### config.mk
export PLATFORM = asap7
export DESIGN_NAME = reg_wb_ctrl
export DESIGN_NICKNAME = d
export VERILOG_FILES = /design/src/rtl/reg_wb_ctrl.sv
export SDC_FILE = /design/constraint.sdc
export NUM_CORES = 1
export LEC_CHECK = 0
export BUFFER_PORTS_ARGS = -buffer_cell BUFx3_ASAP7_75t_R
export CAP_MARGIN = 10
export CELL_PAD_IN_SITES_DETAIL_PLACEMENT = 0
export CELL_PAD_IN_SITES_GLOBAL_PLACEMENT = 1
export CORE_MARGIN = 2
export CORE_UTILIZATION = 47
export CORNER = TC
export CTS_CLUSTER_DIAMETER = 10
export CTS_CLUSTER_SIZE = 25
export DETAILED_ROUTE_END_ITERATION = 10
export GPL_TIMING_DRIVEN = 1
export PLACE_DENSITY = 0.84
export SLEW_MARGIN = 20
export SYNTH_ARGS = -nofsm -noshare
export SYNTH_HDL_FRONTEND = slang
export SYNTH_SLANG_ARGS = --single-unit
export TNS_END_PERCENT = 100
### constraint.sdc
# times in ps, capacitances in fF
create_clock -name clock -period 520 [get_ports clock]
set_clock_uncertainty 5 [all_clocks]
set_input_delay 78 -clock clock [delete_from_list [all_inputs] [get_ports clock]]
set_output_delay 78 -clock clock [all_outputs]
set_load 1 [all_outputs]
### src/rtl/reg_wb_ctrl.sv
`default_nettype none
// ---------------------------------------------------------------------------
// reg_wb_ctrl : in-order writeback queue feeding the register-file write port,
//               with two-operand youngest-match forwarding.   Rev 1.0
// ---------------------------------------------------------------------------
module reg_wb_ctrl #(
  parameter int DEPTH  = 4,
  parameter int DATA_W = 32,
  parameter int ADDR_W = 5
) (
  input  logic                         clock,
  input  logic                         reset,
  input  logic                         mem_valid,
  output logic                         mem_ready,
  input  logic [ADDR_W-1:0]            mem_reg,
  input  logic [DATA_W-1:0]            mem_data,
  input  logic                         alu_valid,
  output logic                         alu_ready,
  input  logic [ADDR_W-1:0]            alu_reg,
  input  logic [DATA_W-1:0]            alu_data,
  output logic [ADDR_W-1:0]            wr_reg_num,
  output logic [DATA_W-1:0]            wr_data,
  output logic                         reg_write,
  input  logic [ADDR_W-1:0]            fwd_reg1,
  input  logic [ADDR_W-1:0]            fwd_reg2,
  output logic                         fwd_hit1,
  output logic                         fwd_hit2,
  output logic [DATA_W-1:0]            fwd_data1,
  output logic [DATA_W-1:0]            fwd_data2,
  output logic [$clog2(DEPTH+1)-1:0]   pending_count,
  output logic                         empty
);

  localparam int PW = $clog2(DEPTH);
  localparam int CW = $clog2(DEPTH+1);
  localparam logic [CW-1:0] C_DEPTH = CW'(DEPTH);

  logic [ADDR_W-1:0] reg_q  [DEPTH];
  logic [ADDR_W-1:0] reg_d  [DEPTH];
  logic [DATA_W-1:0] data_q [DEPTH];
  logic [DATA_W-1:0] data_d [DEPTH];
  logic [PW-1:0]     head_q, head_d, tail_q, tail_d, alu_slot;
  logic [CW-1:0]     count_q, count_d, free;
  logic              reg_write_q, reg_write_d;
  logic [ADDR_W-1:0] wr_reg_num_q, wr_reg_num_d;
  logic [DATA_W-1:0] wr_data_q, wr_data_d;
  logic              mem_enq, alu_enq, deq;

  // Free space ignores a same-cycle pop, so readies never depend on dequeue.
  assign free      = C_DEPTH - count_q;
  assign mem_ready = reset & (free >= CW'(1));
  assign alu_ready = reset & ((free >= CW'(2)) | ((free == CW'(1)) & ~mem_valid));

  // r0 writes complete the handshake but never occupy a slot.
  assign mem_enq = mem_valid & mem_ready & (mem_reg != '0);
  assign alu_enq = alu_valid & alu_ready & (alu_reg != '0);
  assign deq     = (count_q != '0);

  always_comb begin
    reg_d        = reg_q;
    data_d       = data_q;
    head_d       = head_q;
    reg_write_d  = 1'b0;
    wr_reg_num_d = wr_reg_num_q;
    wr_data_d    = wr_data_q;
    if (deq) begin
      reg_write_d  = 1'b1;
      wr_reg_num_d = reg_q[head_q];
      wr_data_d    = data_q[head_q];
      head_d       = head_q + PW'(1);
    end
    alu_slot = tail_q + PW'(mem_enq);
    if (mem_enq) begin
      reg_d[tail_q]  = mem_reg;
      data_d[tail_q] = mem_data;
    end
    if (alu_enq) begin
      reg_d[alu_slot]  = alu_reg;
      data_d[alu_slot] = alu_data;
    end
    tail_d  = alu_slot + PW'(alu_enq);
    count_d = count_q + CW'(mem_enq) + CW'(alu_enq) - CW'(deq);
  end

  always_ff @(posedge clock) begin
    if (!reset) begin
      head_q       <= '0;
      tail_q       <= '0;
      count_q      <= '0;
      reg_write_q  <= 1'b0;
      wr_reg_num_q <= '0;
      wr_data_q    <= '0;
    end else begin
      head_q       <= head_d;
      tail_q       <= tail_d;
      count_q      <= count_d;
      reg_write_q  <= reg_write_d;
      wr_reg_num_q <= wr_reg_num_d;
      wr_data_q    <= wr_data_d;
    end
  end

  always_ff @(posedge clock) begin
    reg_q  <= reg_d;
    data_q <= data_d;
  end

  // Scan oldest to youngest so the last match is the youngest value.
  always_comb begin
    logic [PW-1:0] idx;
    idx       = '0;
    fwd_hit1  = 1'b0;
    fwd_hit2  = 1'b0;
    fwd_data1 = '0;
    fwd_data2 = '0;
    if (reg_write_q && (wr_reg_num_q == fwd_reg1)) begin
      fwd_hit1  = 1'b1;
      fwd_data1 = wr_data_q;
    end
    if (reg_write_q && (wr_reg_num_q == fwd_reg2)) begin
      fwd_hit2  = 1'b1;
      fwd_data2 = wr_data_q;
    end
    for (int k = 0; k < DEPTH; k++) begin
      idx = head_q + PW'(k);
      if ((CW'(k) < count_q) && (reg_q[idx] == fwd_reg1)) begin
        fwd_hit1  = 1'b1;
        fwd_data1 = data_q[idx];
      end
      if ((CW'(k) < count_q) && (reg_q[idx] == fwd_reg2)) begin
        fwd_hit2  = 1'b1;
        fwd_data2 = data_q[idx];
      end
    end
    if (fwd_reg1 == '0) begin
      fwd_hit1  = 1'b0;
      fwd_data1 = '0;
    end
    if (fwd_reg2 == '0) begin
      fwd_hit2  = 1'b0;
      fwd_data2 = '0;
    end
  end

  assign wr_reg_num    = wr_reg_num_q;
  assign wr_data       = wr_data_q;
  assign reg_write     = reg_write_q;
  assign pending_count = count_q;
  assign empty         = (count_q == '0) & ~reg_write_q;

endmodule
`default_nettype wire

==> results of run 1 <==
==> cells by family after synthesis <==
kind of cell             after synthesis  share of synthesized area, %
adder cells (fa/ha/maj)                2                        0.1396
flip-flops                           193                         23.43
XOR/XNOR                              48                         3.229
AO/OA/AOI/OAI                        756                         37.38
buffers and inverters                303                         8.661
AND/OR/NAND/NOR                      731                         27.16
==> repair_timing <==
action                     4_1_cts  5_1_grt
pin swaps                       19        9
gates cloned                     4        1
hold buffers                     0        0
resized for setup               30        6
setup buffers                    9        1
setup endpoints to repair       66       66
==> worst min-delay path by stage <==
| stage | start | endpoint | slack [ps] | cells after the start |
|---|---|---|---|---|
| 3_3_place_gp | data_q[52] | data_q[52] | 70 | 2 |
| 2_1_floorplan | data_q[127] | data_q[127] | 68 | 2 |
| 6_report | alu_data[2] | data_q[34] | 11 | 2 |
| 4_1_cts | alu_data[1] | data_q[97] | 7 | 2 |
| 5_1_grt | alu_data[1] | data_q[97] | 8 | 2 |
| 3_5_place_dp | data_q[38] | data_q[38] | 71 | 2 |
==> layout make-up <==
class                      count  area [µm²]  area share, %
inverter                     107       4.797          1.758
sequential                   193       56.34          20.65
multi-input combinational   1537       163.9          60.05
tap                          166       4.841          1.774
clock buffer                  20       6.153          2.255
clock inverter                12       2.683         0.9833
timing repair buffer         334       34.18          12.53
==> synthesized netlist by cell type, types with 2 or more instances <==
| library cell | number |
|---|---|
| DFFHQNx1_ASAP7_75t_R | 193 |
| AOI21x1_ASAP7_75t_R | 130 |
| OA22x2_ASAP7_75t_R | 32 |
| AO21x1_ASAP7_75t_R | 105 |
| OAI21x1_ASAP7_75t_R | 13 |
| XNOR2x1_ASAP7_75t_R | 3 |
| OR2x2_ASAP7_75t_R | 45 |
| AO221x1_ASAP7_75t_R | 177 |
| AND3x1_ASAP7_75t_R | 81 |
| NOR2x1_ASAP7_75t_R | 200 |
| AOI211x1_ASAP7_75t_R | 4 |
| BUFx4f_ASAP7_75t_R | 9 |
| NAND3x1_ASAP7_75t_R | 4 |
| NOR3x1_ASAP7_75t_R | 5 |
| AOI22x1_ASAP7_75t_R | 31 |
| BUFx2_ASAP7_75t_R | 145 |
| AND2x2_ASAP7_75t_R | 154 |
| OR4x1_ASAP7_75t_R | 9 |
| NAND2x2_ASAP7_75t_R | 4 |
| OR3x1_ASAP7_75t_R | 43 |
| OR5x1_ASAP7_75t_R | 3 |
| NAND2x1_ASAP7_75t_R | 176 |
| INVx1_ASAP7_75t_R | 106 |
| AND4x1_ASAP7_75t_R | 2 |
| BUFx3_ASAP7_75t_R | 30 |
| AND5x1_ASAP7_75t_R | 2 |
| BUFx6f_ASAP7_75t_R | 11 |
| XOR2x2_ASAP7_75t_R | 11 |
| OA211x2_ASAP7_75t_R | 60 |
| XNOR2x2_ASAP7_75t_R | 33 |
| OA21x2_ASAP7_75t_R | 198 |
==> power groups by stage <==
| stage | Sequential, W | Clock (W) | Combinational (W) |
|---|---|---|---|
| 4_1_cts | 0.00106 | 0.000487 | 0.00249 |
| 6_report | 0.00107 | 0.000486 | 0.00253 |
| 5_1_grt | 0.00108 | 0.000501 | 0.00264 |
| 3_5_place_dp | 0.00107 | 0 | 0.00246 |
| 3_3_place_gp | 0.00107 | 0 | 0.00243 |
| 2_1_floorplan | 0.00103 | 0 | 0.00205 |
==> routing by layer <==
layer  vias to the layer above  routed length (µm)
M1                        7529                   -
M2                       11150                2731
M3                        2042                3226
M4                         198                1214
M5                           6                 211
M6                           0                   5
M7                           -                   0
==> worst max-delay path: stages (launching register included) <==
cell and delay [ps]:
DFFHQNx3_ASAP7_75t_R 80, BUFx4f_ASAP7_75t_R 32, NAND2x2_ASAP7_75t_R 10, OA211x2_ASAP7_75t_R 37, AO21x1_ASAP7_75t_R 31, XNOR2x2_ASAP7_75t_R 33
AND5x1_ASAP7_75t_R 50, NAND2x2_ASAP7_75t_R 19, BUFx10_ASAP7_75t_R 33, BUFx3_ASAP7_75t_R 30, OAI21x1_ASAP7_75t_R 8, AO21x1_ASAP7_75t_R 22
AND3x1_ASAP7_75t_R 25, BUFx3_ASAP7_75t_R 19
==> sequential cells by signal, indices dropped and copies added (netlist names) <==
name,cells
data_q,128
wr_data,32
reg_q,20
wr_reg_num,5
pending_count,3
head_q,2
tail_q,2
reg_write,1
==> metrics by stage <==
stage / instance area, µm² / setup TNS (ps) / setup WS (ps)
floorplan: 240.2 / 0 / 54.71
CTS: 271.3 / -4986 / -81.45
global placement: 259.5 / 0 / 0.9204
global route: 272.8 / -6342 / -102.8
finish: 272.8 / -5425 / -89.96
detailed placement: 259.5 / 0 / 0.6890
==> impl_metrics.sql, run 1 <==
INSERT INTO impl_metrics (metric_group, metric, value, unit) VALUES
('outcome', 'status', 'finished, violations left', ''),
('outcome', 'violations', 'setup timing', ''),
('power', 'power.clock.fraction', '11.9', '%'),
('critical_path', 'crit_end', 'fwd_data2[13]', ''),
('placement', 'port-buffer-count', '197', ''),
('cts', 'clkSinkCount', '193', ''),
('placement', 'place_hpwl', '5397', 'µm'),
('critical_path', 'worst_setup_path_end_kind', 'output port', ''),
('power', 'switching_power', '0.001688', 'W'),
('grt', 'grt_util_all_layers', '12.13', '%'),
('yosys', 'yosysWarnings', '1', ''),
('timing', 'timing.fmax', '1639', 'MHz'),
('timing', 'report.final.slew_viol_count', '0', ''),
('yosys', 'ys_seq_elements', '193', ''),
('drt', 'detail_route.wirelength', '7389', 'µm'),
('cells_and_area', 'fillerInstances', '2632', ''),
('drt', 'final_antenna_net_count', '0', ''),
('cts', 'cts_buffers', '17', ''),
('die', 'fp.coreArea', '504.6', 'µm²'),
('cts', 'insertion_delay', '89', 'ps'),
('cells_and_area', 'post-route-util', '54.07', '%'),
('timing', 'setup-violations-final', '66', ''),
('cts', 'ctsLongestPathBuffers', '2', ''),
('drt', 'vias_per_cell', '8.831', ''),
('critical_path', 'critical_path_arrival', '527', 'ps'),
('drt', 'detailroute.via_count', '20920', ''),
('die', 'dieArea', '707.9', 'µm²'),
('cells_and_area', 'instances_no_fill', '2369', ''),
('critical_path', 'worst_r2r_endpoint', 'data_q[24]', ''),
('timing', 'max_slew_margin', '22.79', '%'),
('cells_and_area', 'antennaDiodeCount', '0', ''),
('grt', 'globalRoute.totalOverflow', '0', ''),
('cts', 'clk_pin_slew_worst_paths', '16', 'ps'),
('yosys', 'syn_nets', '2122', ''),
('yosys', 'synth_async_sr_flop_share', '0', '%'),
('yosys', 'synth_area_leaders', 'DFFHQNx1_ASAP7_75t_R, AO221x1_ASAP7_75t_R, OA21x2_ASAP7_75t_R', ''),
('power', 'final_power', '0.004087', 'W'),
('grt', 'grt_pass1_vias', '17690', ''),
('die', 'top_level_ports', '198', ''),
('drt', 'avgRoutedWirePerCell', '3.119', 'µm'),
('critical_path', 'worst_r2r_path_depth', '10', ''),
('die', 'fp.dieH', '26.61', 'µm'),
('placement', 'numPlacedInstances', '2320', ''),
('yosys', 'ys_dominant_reg_cell', 'DFFHQNx1_ASAP7_75t_R', ''),
('timing', 'rsz0062_at_grt', 'true', ''),
('grt', 'globalRoute.busiestLayer', 'M2', ''),
('yosys', 'synth_top_area_share', '23.43', '%'),
('die', 'floorplan.initialDensity', '47.60', '%'),
('power', 'power.switching_fraction', '41.29', '%'),
('cts', 'tritoncts', 'done', ''),
('yosys', 'postSynthAreaPerCell', '0.1182', 'µm²'),
('yosys', 'netlist_area', '240.2', 'µm²'),
('critical_path', 'critical_path_peak_fanout', '31', ''),
('cells_and_area', 'syn2layout_area_growth', '13.58', '%'),
('timing', 'period_needed', '610.0', 'ps'),
('power', 'power_density', '14980', 'nW/µm²'),
('yosys', 'synth_cell_types', '45', ''),
('worst_hold_path', 'holdCritPathClass', 'in -> reg', ''),
('yosys', 'synth_seq_area_share', '23.43', '%'),
('timing', 'timing_worst_slew_pin_value', '247.1', 'ps'),
('cts', 'cts_htree_levels', '4', ''),
('critical_path', 'critical_path_required', '437', 'ps'),
('yosys', 'synthesis.instances', '2033', ''),
('critical_path', 'timing.setup.critical_path_class', 'reg -> out', ''),
('power', 'power.combinational.fraction', '62.0', '%'),
('cells_and_area', 'final_cell_mix', 'BUFx3_ASAP7_75t_R, NOR2x1_ASAP7_75t_R, OA21x2_ASAP7_75t_R', ''),
('drt', 'drt_first_pass_iters', '5', ''),
('yosys', 'yosysTopAreaCell', 'DFFHQNx1_ASAP7_75t_R', ''),
('drt', 'drt_iter0_drc', '749', ''),
('timing', 'post-route-worst-setup-slack', '-89.96', 'ps'),
('grt', 'grt_util_m3', '21.96', '%');
Note: power is estimated with default switching activity, not from simulation.
==> run 2, diff against run 1 <==
- GPL_TIMING_DRIVEN: 1 -> unset
- MAX_ROUTING_LAYER: unset -> M5
==> run 2 against run 1 <==
Net effect: the run still ends with setup timing unresolved; global-route usage grew 3.3 points; clock-buffer cell count increased by 2; combinational power hardly changed; final area increased by 0.46%; register-to-register slack improved by 34 ps; utilization increased by 0.25 points; sequential share of layout area decreased by 0.096 points; sequential cell count unchanged; total power is 0.30% lower; critical path type unchanged; largest cell class unchanged; highest routed layer is now M5.
==> impl_metrics.sql, run 2 (same netlist as run 1, synthesis figures left out) <==
INSERT INTO impl_metrics (metric_group, metric, value, unit) VALUES
('outcome', 'status', 'finished, violations left', ''),
('outcome', 'violations', 'setup timing', ''),
('placement', 'post-place-ws', '-4.784', 'ps'),
('cts', 'ctsLongestPathBuffers', '2', ''),
('timing', 'timing.fmax', '1628', 'MHz'),
('cells_and_area', 'post_route_cells_drive_above_1_share', '42.34', '%'),
('critical_path', 'slowest_stage_delay_cp', '86', 'ps'),
('power', 'vdd_drop_max', '4680', 'µV'),
('die', 'fp.coreArea', '504.6', 'µm²'),
('timing', 'timing_hold_violations_final', '0', ''),
('cells_and_area', 'layout.area.seq', '56.34', 'µm²'),
('cells_and_area', 'syn2layout_area_growth', '14.11', '%'),
('critical_path', 'worst_setup_path_end_kind', 'output port', ''),
('drt', 'vias_per_cell', '8.640', ''),
('critical_path', 'worst_r2r_path_depth', '10', ''),
('critical_path', 'critical_path_peak_fanout', '103', ''),
('cts', 'insertion_delay', '86', 'ps'),
('flow_run', 'maxCapViolations', '0', ''),
('critical_path', 'cp-start-kind', 'flop', ''),
('cts', 'clk_pin_slew_worst_paths', '15', 'ps'),
('grt', 'grt_pass1_wl', '10500', 'µm'),
('cells_and_area', 'largest_register_ffs', '128', ''),
('placement', 'port-buffer-count', '197', ''),
('power', 'switching_power', '0.001678', 'W'),
('drt', 'detail_route.wirelength', '7350', 'µm'),
('drt', 'avgRoutedWirePerCell', '3.083', 'µm'),
('power', 'cellInternalPower', '0.002397', 'W'),
('timing', 'timing.hold.ws', '13.35', 'ps'),
('critical_path', 'path_cells', 'BUFx12f -> BUFx3 -> BUFx6f -> AND2x2 -> AO21x1 -> NOR2x1 -> AO21x1 -> INVx1 -> OA21x2 -> AO221x1 -> AOI21x1 -> BUFx3', ''),
('worst_hold_path', 'timing.hold.worst_path_depth', '2', ''),
('cells_and_area', 'fillerInstances', '2680', ''),
('power', 'power.switching_fraction', '41.18', '%'),
('critical_path', 'critical_path_arrival', '531', 'ps'),
('power', 'power.clock.fraction', '11.3', '%'),
('drt', 'remaining_drc_errors', '0', ''),
('grt', 'grt_pass1_vias', '17530', ''),
('die', 'top_level_ports', '198', ''),
('cells_and_area', 'antennaDiodeCount', '0', ''),
('cells_and_area', 'final_cell_mix', 'BUFx3_ASAP7_75t_R, NOR2x1_ASAP7_75t_R, OA21x2_ASAP7_75t_R', ''),
('timing', 'period_needed', '614.2', 'ps'),
('drt', 'drt_first_pass_iters', '5', ''),
('die', 'fp-row-count', '83', ''),
('cells_and_area', 'final_common_cell', 'BUFx3_ASAP7_75t_R', ''),
('placement', 'gp_routability_congestion', '0.6671', ''),
('cts', 'ctsRootBufferMaster', 'BUFx8_ASAP7_75t_R', ''),
('placement', 'place_hpwl', '5378', 'µm'),
('power', 'p_seq_share', '26.2', '%'),
('die', 'horizontal_extent_of_the_die', '26.61', 'µm'),
('worst_hold_path', 'holdCritPathClass', 'in -> reg', ''),
('power', 'power_density', '14870', 'nW/µm²'),
('timing', 'rsz0062_at_grt', 'true', ''),
('critical_path', 'critical_path_required', '437', 'ps'),
('critical_path', 'crit_path_top_delay_cell', 'DFFHQNx3_ASAP7_75t_R', ''),
('critical_path', 'reg2reg_slack', '81', 'ps'),
('timing', 'finalCritPeriodShare', '118.1', '%'),
('cts', 'clkSinkCount', '193', ''),
('power', 'p_leak', '269.0', 'nW'),
('timing', 'setup-violations-final', '66', ''),
('power', 'power.combinational.fraction', '62.5', '%'),
('cells_and_area', 'area_of_the_multi_input_gates', '163.8', 'µm²'),
('worst_hold_path', 'worst_hold_startpoint', 'alu_data[10]', ''),
('cts', 'cts_buffers', '17', ''),
('drt', 'final_antenna_net_count', '0', ''),
('grt', 'grt_util_all_layers', '15.45', '%'),
('timing', 'max_slew_margin', '26.76', '%'),
('drt', 'detailroute.via_count', '20600', ''),
('cells_and_area', 'post-route-util', '54.32', '%'),
('cells_and_area', 'largest-register', 'data_q', ''),
('die', 'dieArea', '707.9', 'µm²'),
('timing', 'report.final.slew_viol_count', '0', ''),
('cts', 'cts_htree_levels', '4', ''),
('worst_hold_path', 'min_to', 'data_q[10]', ''),
('cells_and_area', 'layout_net_count', '2294', ''),
('critical_path', 'worst_r2r_startpoint', 'pending_count[1]', ''),
('grt', 'grt_max_degree', '155', ''),
('cts', 'tritoncts', 'done', ''),
('timing', 'timing_worst_slew_pin_value', '234.4', 'ps'),
('grt', 'globalRoute.totalOverflow', '0', ''),
('drt', 'drt_iter0_drc', '800', ''),
('critical_path', 'worst_r2r_endpoint', 'data_q[101]', ''),
('timing', 'post-route-worst-setup-slack', '-94.17', 'ps'),
('critical_path', 'timing.setup.critical_path_class', 'reg -> out', ''),
('die', 'fp.dieH', '26.61', 'µm'),
('die', 'floorplan.initialDensity', '47.60', '%');
[run 2: cell types whose count changed in the layout (fill, tap and decap cells not counted), sizes merged]
cell / change
BUF: +17
CKINVDC: -2
[run 2: repair_timing]
| item | in CTS | in global routing |
|---|---|---|
| hold buffers | 0 | 0 |
| pin swaps | 17 | 16 |
| resized for setup | 25 | 30 |
| setup buffers | 11 | 6 |
| gates cloned | 1 | 6 |
| setup endpoints to repair | 66 | 66 |
[run 2: worst max-delay path by stage]
stage / cells past startpoint / to / slack (ps) / start
finish: 12 / fwd_data1[8] / -94 / head_q[0]
global route: 13 / fwd_data2[1] / -100 / head_q[0]
CTS: 12 / fwd_data2[16] / -89 / head_q[0]
detailed placement: 13 / fwd_data1[1] / -5 / head_q[0]
global placement: 13 / fwd_data1[1] / -1 / head_q[0]
floorplan: 12 / fwd_data1[27] / 55 / fwd_reg1[1]
[run 2: worst max-delay path, delay by kind of cell (launching register included)]
kind | cells | cell delay (ps)
and+or+nand+nor | 2 | 67
DFF | 1 | 86
AOI/OAI and AO/OA | 5 | 126
buffers and inverters | 5 | 117
[run 2: final cells by class]
type | count | share of cell area, %
tap | 166 | 1.766
timing repair buffer | 349 | 13.23
clock inverter | 10 | 0.7074
multi-input combinational | 1537 | 59.76
clock buffer | 22 | 2.234
inverter | 107 | 1.750
sequential | 193 | 20.55
[run 2: power groups by stage]
stage / clock (W) / sequential, W / combinational (W)
2_1_floorplan: 0 / 0.00103 / 0.00205
3_3_place_gp: 0 / 0.00107 / 0.00243
3_5_place_dp: 0 / 0.00107 / 0.00246
4_1_cts: 0.000462 / 0.00106 / 0.00249
5_1_grt: 0.000476 / 0.00108 / 0.00264
6_report: 0.000461 / 0.00107 / 0.00255
[run 2: metrics by stage]
step | instance area (µm²) | power (W) | std cells | TNS [ps]
final | 274.1 | 0.004075 | 2384 | -5324
after global routing | 274.1 | 0.004198 | 2384 | -6223
after CTS | 270.6 | 0.004010 | 2370 | -5391
after detailed placement | 260.0 | 0.003532 | 2326 | -5.246
after global placement | 260.0 | 0.003501 | 2326 | -1.228
after floorplan | 240.2 | 0.003075 | 2033 | 0
[run 2: layer usage]
metal / up-vias / part of all wire (%) / track usage (%) / routed length, µm
M2: 11060 / 38 / 29.40 / 2812
M3: 1790 / 44 / 21.29 / 3205
M1: 7559 / - / - / -
M6: 0 / 0 / - / 0
M5: 0 / 3.0 / 2.412 / 223
M4: 187 / 15 / 5.048 / 1109
M7: - / 0 / - / 0
==> run 3, diff against run 2 <==
- GPL_TIMING_DRIVEN: unset -> 0
- MAX_ROUTING_LAYER: M5 -> unset
==> run 3 against run 2 <==
Net effect: the run still ends with setup timing unresolved; final cell count rose by 2.3%; non-clock buffer count rose by 55; critical path depth rose by 1; wire length rose by 13%; sequential cell count did not move; total power fell by 0.18%; critical path type unchanged; critical endpoint unchanged.
==> impl_metrics.sql, run 3 (same netlist as run 1, synthesis figures left out) <==
INSERT INTO impl_metrics (metric_group, metric, value, unit) VALUES
('cts', 'ctsRootBufferMaster', 'BUFx8_ASAP7_75t_R', ''),
('timing', 'report.final.slew_viol_count', '0', ''),
('cts', 'cts_buffers', '17', ''),
('timing', 'finalCritPeriodShare', '116.8', '%'),
('outcome', 'status', 'finished, violations left', ''),
('drt', 'drt_first_pass_iters', '5', ''),
('cts', 'clkSinkCount', '193', ''),
('critical_path', 'slowest_stage_delay_cp', '61', 'ps'),
('cells_and_area', 'antennaDiodeCount', '0', ''),
('critical_path', 'worst_setup_path_end_kind', 'output port', ''),
('placement', 'port-buffer-count', '189', ''),
('grt', 'm4_resource_use_gr', '5.818', '%'),
('die', 'floorplan.initialDensity', '47.60', '%'),
('die', 'fp-row-count', '83', ''),
('timing', 'post-route-worst-setup-slack', '-87.36', 'ps'),
('die', 'fp.coreArea', '504.6', 'µm²'),
('timing', 'setup-tns-final', '-5249', 'ps'),
('die', 'dieArea', '707.9', 'µm²'),
('critical_path', 'critical_path_peak_fanout', '10', ''),
('drt', 'final_antenna_net_count', '0', ''),
('critical_path', 'timing.setup.critical_path_class', 'reg -> out', ''),
('critical_path', 'crit_family', 'compound AO/OA/AOI/OAI gates', ''),
('die', 'top_level_ports', '198', ''),
('cells_and_area', 'final_common_cell', 'BUFx3_ASAP7_75t_R', ''),
('die', 'fp.dieH', '26.61', 'µm'),
('cts', 'ctsLongestPathBuffers', '2', ''),
('placement', 'place_hpwl', '6539', 'µm'),
('critical_path', 'path_cells', 'BUFx6f -> BUFx12f -> NAND2x2 -> OA211x2 -> AO21x2 -> OA211x2 -> OA211x2 -> AO21x2 -> BUFx6f -> OR2x2 -> AO221x1 -> AOI21x1 -> BUFx3', ''),
('grt', 'globalRoute.busiestLayer', 'M2', ''),
('critical_path', 'critical_path_required', '437', 'ps'),
('cells_and_area', 'instances_no_fill', '2440', ''),
('cts', 'insertion_delay', '85', 'ps'),
('die', 'horizontal_extent_of_the_die', '26.61', 'µm'),
('drt', 'detail_route.wirelength', '8274', 'µm'),
('placement', 'numPlacedInstances', '2388', ''),
('critical_path', 'cp-start-kind', 'flop', ''),
('grt', 'grt_pass1_wl', '11640', 'µm'),
('critical_path', 'crit_path_top_delay_cell', 'DFFHQNx1_ASAP7_75t_R', ''),
('cts', 'clk_pin_slew_worst_paths', '16', 'ps'),
('timing', 'period_needed', '607.4', 'ps'),
('grt', 'grt_util_all_layers', '13.58', '%'),
('grt', 'grt_util_m3', '26.27', '%'),
('timing', 'timing_worst_slew_pin_value', '90.18', 'ps'),
('cells_and_area', 'layout_net_count', '2350', ''),
('drt', 'drt_iter0_drc', '796', ''),
('grt', 'grt.m2_usage', '30.90', '%'),
('timing', 'timing.hold.ws', '12.44', 'ps'),
('drt', 'detailroute.via_count', '21660', ''),
('cells_and_area', 'syn2layout_area_growth', '14.33', '%'),
('grt', 'grt_pass1_vias', '18580', ''),
('drt', 'remaining_drc_errors', '0', ''),
('timing', 'rsz0062_at_grt', 'true', ''),
('timing', 'timing_hold_violations_final', '0', ''),
('flow_run', 'maxCapViolations', '0', ''),
('grt', 'grt_max_degree', '19', ''),
('cells_and_area', 'largest-register', 'data_q', ''),
('cells_and_area', 'final_cell_mix', 'BUFx3_ASAP7_75t_R, NOR2x1_ASAP7_75t_R, OA21x2_ASAP7_75t_R', ''),
('power', 'final_power', '0.004068', 'W'),
('worst_hold_path', 'holdCritPathClass', 'in -> reg', ''),
('cells_and_area', 'largest_register_ffs', '128', ''),
('power', 'vdd_drop_max', '4950', 'µV'),
('critical_path', 'critical_path.most_common_cell', 'OA211x2_ASAP7_75t_R', ''),
('drt', 'vias_per_cell', '8.878', ''),
('critical_path', 'path_buf_inv', '4', ''),
('drt', 'avgRoutedWirePerCell', '3.391', 'µm'),
('power', 'p_leak', '265.3', 'nW'),
('cts', 'cts_htree_levels', '4', ''),
('outcome', 'violations', 'setup timing', ''),
('timing', 'setup-violations-final', '66', ''),
('timing', 'timing.fmax', '1646', 'MHz'),
('critical_path', 'critical_path_arrival', '524', 'ps'),
('power', 'power_density', '14810', 'nW/µm²'),
('cts', 'tritoncts', 'done', ''),
('placement', 'post-place-ws', '-17.60', 'ps'),
('placement', 'gp_routability_congestion', '0.6335', ''),
('grt', 'globalRoute.totalOverflow', '0', ''),
('timing', 'max_slew_margin', '71.82', '%'),
('cells_and_area', 'post_route_cells_drive_above_1_share', '43.49', '%');
run 3: cell count changes in the layout (fill, tap and decap cells not counted), moves of 10 or more:
| cell | delta |
|---|---|
| BUFx4f_ASAP7_75t_R | +10 |
| BUFx2_ASAP7_75t_R | +124 |
| BUFx6f_ASAP7_75t_R | -18 |
| BUFx3_ASAP7_75t_R | -54 |
run 3: cell type report:
class	instances	area [µm²]
buffer	196	18.18
clock buffer	22	6.342
clock inverter	10	2.070
fill	2694	230.0
inverter	107	4.695
multi-input combinational	1538	163.9
sequential	193	56.28
tap	166	4.841
timing repair buffer	208	18.33
run 3: per-stage QoR:
stage	instance area (µm²)	utilization (%)
floorplan	240.2	-
global placement	261.6	51.84
detailed placement	261.6	51.84
CTS	274.3	54.36
global route	274.6	54.42
finish	274.6	54.42
run 3: final timing paths:
kind / from / end / slack (ps) / cells after the start
setup / recovery: head_q[0] / fwd_data1[8] / -87 / 13
hold / removal: alu_data[6] / data_q[38] / 12 / 2
setup reg to reg: pending_count[0] / data_q[42] / 84 / 12
hold reg to reg: data_q[38] / data_q[38] / 71 / 2
run 3: repair_timing:
action                                  in CTS  in global routing
gates cloned                                 5                  0
pin swaps                                   16                  9
setup buffers                               15                  0
hold buffers                                 0                  0
gates resized for setup                     73                  5
endpoints found under the setup margin      66                 66
run 3: metal layers:
metal,vias to the layer above,wire length [µm]
M1,7673,-
M2,11690,2913
M3,2028,3756
M4,267,1293
M5,5,302
M6,2,4
M7,-,3
run 3: report_power, final:
part	switching (W)	internal (W)	total, W
clock network	0.000208	0.000274	0.000481
logic	0.00129	0.00124	0.00253
registers	0.000226	0.000830	0.00106
